==> config.mk <==
export PLATFORM = asap7
export DESIGN_NAME = ir_nec_tx
export DESIGN_NICKNAME = d
export VERILOG_FILES = /design/src/rtl/ir_nec_tx.sv
export SDC_FILE = /design/constraint.sdc
export NUM_CORES = 1
export LEC_CHECK = 0
export BUFFER_PORTS_ARGS = -buffer_cell BUFx2_ASAP7_75t_R
export CORE_MARGIN = 2
export CORE_UTILIZATION = 61
export CORNER = BC
export DETAILED_ROUTE_END_ITERATION = 6
export PLACE_DENSITY = 0.9
export SLEW_MARGIN = 20
export SYNTH_ARGS = -nofsm -noshare
export SYNTH_HDL_FRONTEND = slang
export SYNTH_SLANG_ARGS = --single-unit
==> constraint.sdc <==
# times in ps, capacitances in fF
create_clock -name clk -period 490 [get_ports clk]
set_input_delay 98 -clock clk [delete_from_list [all_inputs] [get_ports clk]]
set_output_delay 98 -clock clk [all_outputs]
set_load 2 [all_outputs]
==> src/rtl/ir_nec_tx.sv <==
// NEC infrared frame transmitter: data or repeat frames from a valid/ready request,
// with a 38 kHz modulated LED drive and a raw envelope for receiver loop-back.
module ir_nec_tx #(
  parameter int unsigned UNIT_CYC   = 28125,
  parameter int unsigned CAR_DIV    = 1316,
  parameter int unsigned CAR_HIGH   = 439,
  parameter int unsigned TAIL_UNITS = 72
) (
  input  logic       clk,
  input  logic       rst,
  input  logic       in_valid,
  output logic       in_ready,
  input  logic       in_repeat,
  input  logic [7:0] in_addr,
  input  logic [7:0] in_cmd,
  output logic       ir_out,
  output logic       ir_env,
  output logic       busy,
  output logic       done
);

  localparam int unsigned UNIT_W  = $clog2(UNIT_CYC + 1);
  localparam int unsigned PH_W    = $clog2(CAR_DIV + 1);
  localparam int unsigned MAX_LEN = (TAIL_UNITS > 16) ? TAIL_UNITS : 16;
  localparam int unsigned TALLY_W = $clog2(MAX_LEN + 1);

  typedef enum logic [2:0] {
    S_IDLE, S_LEAD_MARK, S_LEAD_SPACE, S_BIT_MARK, S_BIT_SPACE, S_STOP_MARK, S_TAIL
  } state_t;

  state_t             state, state_nxt;
  logic [UNIT_W-1:0]  unit_cnt, unit_nxt;
  logic [TALLY_W-1:0] tally, tally_nxt, len;
  logic [4:0]         bit_idx, bit_nxt;
  logic [31:0]        shreg, sh_nxt;
  logic               rpt, rpt_nxt;
  logic [PH_W-1:0]    phase, phase_nxt;
  logic               unit_end, state_end, mark_nxt;

  // Next-state, counters and carrier phase
  always_comb begin
    state_nxt = state;
    unit_nxt  = unit_cnt;
    tally_nxt = tally;
    bit_nxt   = bit_idx;
    sh_nxt    = shreg;
    rpt_nxt   = rpt;
    len       = TALLY_W'(1);

    case (state)
      S_LEAD_MARK:  len = TALLY_W'(16);
      S_LEAD_SPACE: len = rpt ? TALLY_W'(4) : TALLY_W'(8);
      S_BIT_SPACE:  len = shreg[0] ? TALLY_W'(3) : TALLY_W'(1);
      S_TAIL:       len = TALLY_W'(TAIL_UNITS);
      default:      len = TALLY_W'(1);
    endcase

    unit_end  = (unit_cnt == UNIT_W'(UNIT_CYC - 1));
    state_end = unit_end && (tally == len - TALLY_W'(1));

    if (state == S_IDLE) begin
      if (in_valid) begin
        state_nxt = S_LEAD_MARK;
        sh_nxt    = {~in_cmd, in_cmd, ~in_addr, in_addr};
        rpt_nxt   = in_repeat;
        bit_nxt   = 5'd0;
        unit_nxt  = '0;
        tally_nxt = '0;
      end
    end else if (state_end) begin
      unit_nxt  = '0;
      tally_nxt = '0;
      case (state)
        S_LEAD_MARK:  state_nxt = S_LEAD_SPACE;
        S_LEAD_SPACE: state_nxt = rpt ? S_STOP_MARK : S_BIT_MARK;
        S_BIT_MARK:   state_nxt = S_BIT_SPACE;
        S_BIT_SPACE: begin
          if (bit_idx == 5'd31) begin
            state_nxt = S_STOP_MARK;
          end else begin
            state_nxt = S_BIT_MARK;
            sh_nxt    = {1'b0, shreg[31:1]};
            bit_nxt   = bit_idx + 5'd1;
          end
        end
        S_STOP_MARK:  state_nxt = (TAIL_UNITS > 0) ? S_TAIL : S_IDLE;
        default:      state_nxt = S_IDLE;
      endcase
    end else if (unit_end) begin
      unit_nxt  = '0;
      tally_nxt = tally + TALLY_W'(1);
    end else begin
      unit_nxt = unit_cnt + UNIT_W'(1);
    end

    // Restarting on every state change makes each mark begin carrier-high
    if (state_nxt != state) begin
      phase_nxt = '0;
    end else if (phase == PH_W'(CAR_DIV - 1)) begin
      phase_nxt = '0;
    end else begin
      phase_nxt = phase + PH_W'(1);
    end

    mark_nxt = (state_nxt == S_LEAD_MARK) || (state_nxt == S_BIT_MARK) ||
               (state_nxt == S_STOP_MARK);
  end

  // State, counters and registered outputs
  always_ff @(posedge clk) begin
    if (rst) begin
      state    <= S_IDLE;
      unit_cnt <= '0;
      tally    <= '0;
      bit_idx  <= 5'd0;
      shreg    <= '0;
      rpt      <= 1'b0;
      phase    <= '0;
      ir_out   <= 1'b0;
      ir_env   <= 1'b0;
      in_ready <= 1'b1;
      busy     <= 1'b0;
      done     <= 1'b0;
    end else begin
      state    <= state_nxt;
      unit_cnt <= unit_nxt;
      tally    <= tally_nxt;
      bit_idx  <= bit_nxt;
      shreg    <= sh_nxt;
      rpt      <= rpt_nxt;
      phase    <= phase_nxt;
      ir_env   <= mark_nxt;
      ir_out   <= mark_nxt && (phase_nxt < PH_W'(CAR_HIGH));
      in_ready <= (state_nxt == S_IDLE);
      busy     <= (state_nxt != S_IDLE);
      done     <= (state != S_IDLE) && (state_nxt == S_IDLE);
    end
  end

endmodule

* After elaboration in Yosys (flattened, before gate mapping)
Index checks and enable logic that the tools add are counted.
Widths: inputs -> output; s select.
** Storage, ports and cells
- Bits in registers :: 79
- Latch bits :: 0
- Memory bits (writable) :: 0
- Bits in read-only memories :: 0
- Input bits :: 20
- Output and inout bits :: 5
- Logic and storage cells :: 80
- Memories kept :: 0
** Cells by class
- Add/sub/neg operators :: 5
- Multiply operators :: 0
- Divide/modulo/power cells :: 0
- $lt $le $gt $ge :: 1
- Equality and inequality tests :: 16
- Shift operators :: 0
- Muxes and demuxes :: 29
- Bitwise operators :: 2
- Reduce and logical (&&, ||, !) cells :: 15
** Operator list (count)
- $mux 32 :: 5
- $mux 15 :: 4
- $mux 7 :: 4
- $pmux 7 s4 :: 1
- $mux 5 :: 5
- $mux 11 :: 2
- $not 8->8 :: 2
- $add 15x1->15 const B :: 1
- $eq 15x15->1 const B :: 1
- $mux 3 :: 5
- $pmux 3 s5 :: 1
- $eq 3x3->1 const B :: 4
- $add 11x1->11 const B :: 1
- $eq 11x11->1 const B :: 1
- $lt 11x9->1 const B :: 1
- $eq 3x2->1 const B :: 3
- $reduce_bool 3->1 :: 3
- $add 7x1->7 const B :: 1
- $eq 7x7->1 :: 1
- $sub 7x1->7 const B :: 1
- $eq 3x1->1 const B :: 2
- $logic_not 3->1 :: 2
- $add 5x1->5 const B :: 1
- $eq 5x5->1 const B :: 1
- other kinds (9) :: 15

* Depth between registers and ports, before layout
- Depth after elaboration :: 11
- Gate-level depth with buffers :: 9
- Depth with buffers taken out :: 7

* Worst setup path before layout
OpenSTA, ideal clock, no wires.
- Path kind :: register -> register
- From :: register unit_cnt[6]
- To :: register tally[5]
- Setup time :: 15.0 ps
- Arrival :: 267.4 ps
- Required time :: 475.0 ps
- Slack :: 207.6 ps
- Stages on the path, launching flop included :: 10
- Buffers on the path :: 2
- Clock period less this slack :: 282.4 ps
- Path through :: DFFHQNx1 OR3x1 OR5x1 OA33x2 BUFx3 OR2x2 BUFx6f OR4x1 XOR2x2 AND2x2
** On the way
- Word-level cells in the longest chain between the ends :: 4
- Elaborated cells between the ends (all ways) :: 6
- Classes of those cells :: eq/ne: 1; mux: 2; reduce/logical: 3
** Ends and longest elaborated chain
- start, declared :: RTL line 32 : logic [UNIT_W-1:0] unit_cnt, unit_nxt;
- start signal, assigned :: RTL line 126 : unit_cnt <= unit_nxt;
- $eq 15x15->1 (*) :: RTL line 58 : unit_end = (unit_cnt == UNIT_W'(UNIT_CYC - 1));
- $logic_and 1x1->1 :: RTL line 59 : state_end = unit_end && (tally == len - TALLY_W'(1));
- $reduce_bool 3->1 (no source line) or $mux 7 (tied branches)
- $reduce_and 2->1 (no source line) or $mux 7 (tied branches)
- end signal, assigned :: RTL line 127 : tally <= tally_nxt;
- end, declared :: RTL line 33 : logic [TALLY_W-1:0] tally, tally_nxt, len;
Every way passes the cells marked *; elsewhere a longest branch is shown, timed or not.
A chain may end at the register's enable or synchronous reset.

* Final worst setup path
- From :: register state[0]
- To :: register tally[5]
** On the way
- Word-level cells in the longest chain between the ends :: 7
- Elaborated cells between the ends (all ways) :: 14
- Classes of those cells :: add/sub: 1; eq/ne: 6; mux: 3; reduce/logical: 4
** Ends and longest elaborated chain
- start, declared :: RTL line 31 : state_t state, state_nxt;
- start signal, assigned :: RTL line 125 : state <= state_nxt;
- $eq 3x3->1, or another cell as far along :: RTL line 50 : case (state)
- $pmux 7 s4 :: RTL line 50
- $sub 7x1->7 :: RTL line 59
- $eq 7x7->1 :: RTL line 59
- $logic_and 1x1->1 :: RTL line 59
- $reduce_bool 3->1 (no source line) or $mux 7 (tied branches)
- $reduce_and 2->1 (no source line) or $mux 7 (tied branches)
Parallel ways exist; a longest one is shown, timed or not.

==> run summary <==
worst vdd ir = 3200 uV
first-pass GRT wire length = 1.89 mm
Area growth syn-to-layout = 4.75%
Worst EP required = 531 ps
port bufs = 24
Synth Area per Inst = 0.127 um2
fraction of layout instances using a drive strength above 1 = 22.3%
slowest CP cell = DFFHQNx1
Synth area leader = DFFHQNx1
FP Rows = 37
post-synth top area share = 35.0%
syn nets = 536
Initial Util = 63.8%
Max Slew Vio Count = 0
Core Area = 103 um2
Final period util = 74.1%
Detailed Route WL = 1.14 mm
reg-to-reg endpoint = tally[5]$_SDFFE_PP0P_
Vias = 4569
Die Height = 14.4 um
most used cell, CP = AND2x2
total clock sinks = 79
PostCTS Resize Cnt = 0
Tmin final = 363 ps
Register Area = 23.0 um2
GRT Overall Usage = 6.69%
#FFs+latches synth = 79
Longest Clk Path Bufs = 2
post-CTS setup repair buffer count = 0
cts hold-fix bufs = 0
placed wire-length estimate = 797 um
final worst setup slack = 127 ps
Ports = 25
vias in the first global route = 4231
Cell Area, Synth = 65.7 um2
detailed-router iteration count before antenna repair = 6
largest cells by area after synthesis = DFFHQNx1 35%, AOI211x1 8.8%, AND3x1 6.5%, AO21x1 5.3%, AND2x2 4.8%
crit path DAT = 404 ps
Num CTS Buffers = 9
Detailed Route Iter0 Violations = 152
Min-Delay Path Class = flop to flop
Worst Setup Start Kind = flop
GRT overflow = 0
Adder-Cell Fraction of Synth Area = 0%
Slew HR = 57.5%
Detail Route Antenna Nets = 0
PwrDens = 7450 nW/um2
xor-xnor portion of the synthesized cell area = 2.68%
cell count after synthesis = 516
Levels on crit path = 8
worst flop-to-flop path startpoint = state[0]$_SDFF_PP0_
Die ar. = 207 um2
Synth async-reset ratio = 0%
clk_skew = 4.03 ps
Layout Nets = 539
n_diodes = 0
GP Congestion = 0.587
flop2flop setup slack = 127 ps
Yosys cell types = 36
crit-path max cell delay = 69 ps
Max Freq = 2750 MHz
Leakage = 0.0391 uW
Remaining DRCs = 0
register area share after synthesis = 35.0%
endpoint type of the worst setup path = flop
CTS tree = built
Clk Latency, worst-skew pair = 48 ps
CP max FO = 44
Clock transition at path regs = 27 ps
largest family of logic cells by synthesized area = compound AO/OA/AOI/OAI gates
CP delay by family, top = simple AND/OR/NAND/NOR gates
setup TNS = 0 ps
crit-path cells = AND2x2, NAND2x1, BUFx3, NOR2x1, OR2x2, OR4x1, XOR2x2, AND2x2
Routed wire per std cell = 1.91 um
leading cell types by count after synthesis = 79 x DFFHQNx1, 56 x INVx1, 49 x AND3x1
Die Wd = 14.4 um
H-Tree Depth = 3
worst r2r path cells = 8
most numerous cell in the Yosys netlist = DFFHQNx1
Most used DFF post-synth = DFFHQNx1
# setup viols final = 0
Slew @ Worst Pin = 136 ps
FILL cells = 495
critical path class = flop to flop
unrepaired setup endpoints after global routing = false
DP Worst Slack = 146 ps
CTS root buf = BUFx2
endpoints failing hold = 0
simple-gate share of the synthesized area = 27.0%
CP startpoint = state[0]$_SDFF_PP0_
Worst Setup EP = tally[5]$_SDFFE_PP0P_
vias per cell = 7.64
max-cap violations = 0
worst path bufs/invs = 1
Synth Warn # = 1
Multi-input gate area = 37.4 um2
post-synthesis compound-gate area fraction = 27.1%
status = complete, no violations
largest net degree at the start of global routing = 45
## how the worst min path moves through the flow
stage,start,to,slack (ps),cells past startpoint
finish,shreg[4]$_SDFFE_PP0P_,shreg[4]$_SDFFE_PP0P_,41,1
global route,shreg[11]$_SDFFE_PP0P_,shreg[11]$_SDFFE_PP0P_,42,1
CTS,shreg[4]$_SDFFE_PP0P_,shreg[4]$_SDFFE_PP0P_,41,1
detailed placement,shreg[18]$_SDFFE_PP0P_,shreg[18]$_SDFFE_PP0P_,40,1
global placement,shreg[13]$_SDFFE_PP0P_,shreg[13]$_SDFFE_PP0P_,40,1
floorplan,shreg[10]$_SDFFE_PP0P_,shreg[10]$_SDFFE_PP0P_,39,1
## worst register-to-register path, stage delays in order, from the launching register on
cell and delay [ps]:
DFFHQNx1 69, AND2x2 35, NAND2x1 9, BUFx3 40
NOR2x1 82, OR2x2 39, OR4x1 39, XOR2x2 29
AND2x2 14
## power by group
part	internal, uW	total (uW)	switching [uW]
registers	258	269	10.5
clock network	72.4	156	83.4
logic	36.8	88.6	51.8
## state kept, by name, summed over array words and instances (netlist names)
register,cells
shreg,32
unit_cnt,15
phase,11
tally,7
bit_idx,5
state,3
busy,1
done,1
in_ready,1
ir_env,1
ir_out,1
rpt,1
## logic make-up (layout without fill, tap and decap cells)
kind of cell / count (synthesis) / count (layout)
buffers and inverters: 93 / 101
DFF: 79 / 79
AOI/OAI and AO/OA: 142 / 142
xor gates and xnor gates: 11 / 11
and+or+nand+nor: 191 / 191
## through the flow
stage / instance area (um2) / power (uW) / hold slack (ps) / util (%) / instances
after detailed placement: 67.2 / 366 / 40.0 / 65.2 / 582
after floorplan: 65.7 / 357 / 39.0 / - / 516
after global placement: 67.2 / 365 / 40.1 / 65.2 / 582
final: 68.8 / 513 / 40.8 / 66.8 / 598
after global routing: 68.8 / 527 / 41.8 / 66.8 / 598
after CTS: 68.8 / 514 / 41.4 / 66.8 / 598
## area by class of cell
type	count	area share [%]
multi-input combinational	344	54.3
sequential	79	33.5
inverter	56	3.56
timing repair buffer	29	3.18
tap	74	3.13
clock buffer	15	2.31
clock inverter	1	0.106
## placed cells by master (no fill, tap or decap), drive strengths merged, types with 2 or more instances in the layout
master	count
OR4	17
BUF	44
XOR2	4
NAND3	2
AO32	4
OA21	6
AO22	2
INV	57
AO21	40
AOI21	27
OAI21	17
OR2	6
AOI211	33
AND4	11
OR3	25
AND3	51
AND5	6
NAND2	21
NOR3	2
OR5	5
XNOR2	7
AND2	36
NOR2	9
OA211	5
DFFHQN	79
OA31	2
## per-layer routing
metal / up-vias / routed length (um) / GRT usage (%)
M2: 2429 / 416 / 14.6
M6: 0 / 0 / 0
M7: - / 0 / 0
M3: 273 / 572 / 13.3
M4: 33 / 114 / 2.20
M5: 0 / 37 / 2.48
M1: 1834 / - / -
No activity file was read; power rests on OpenSTA's default activity.
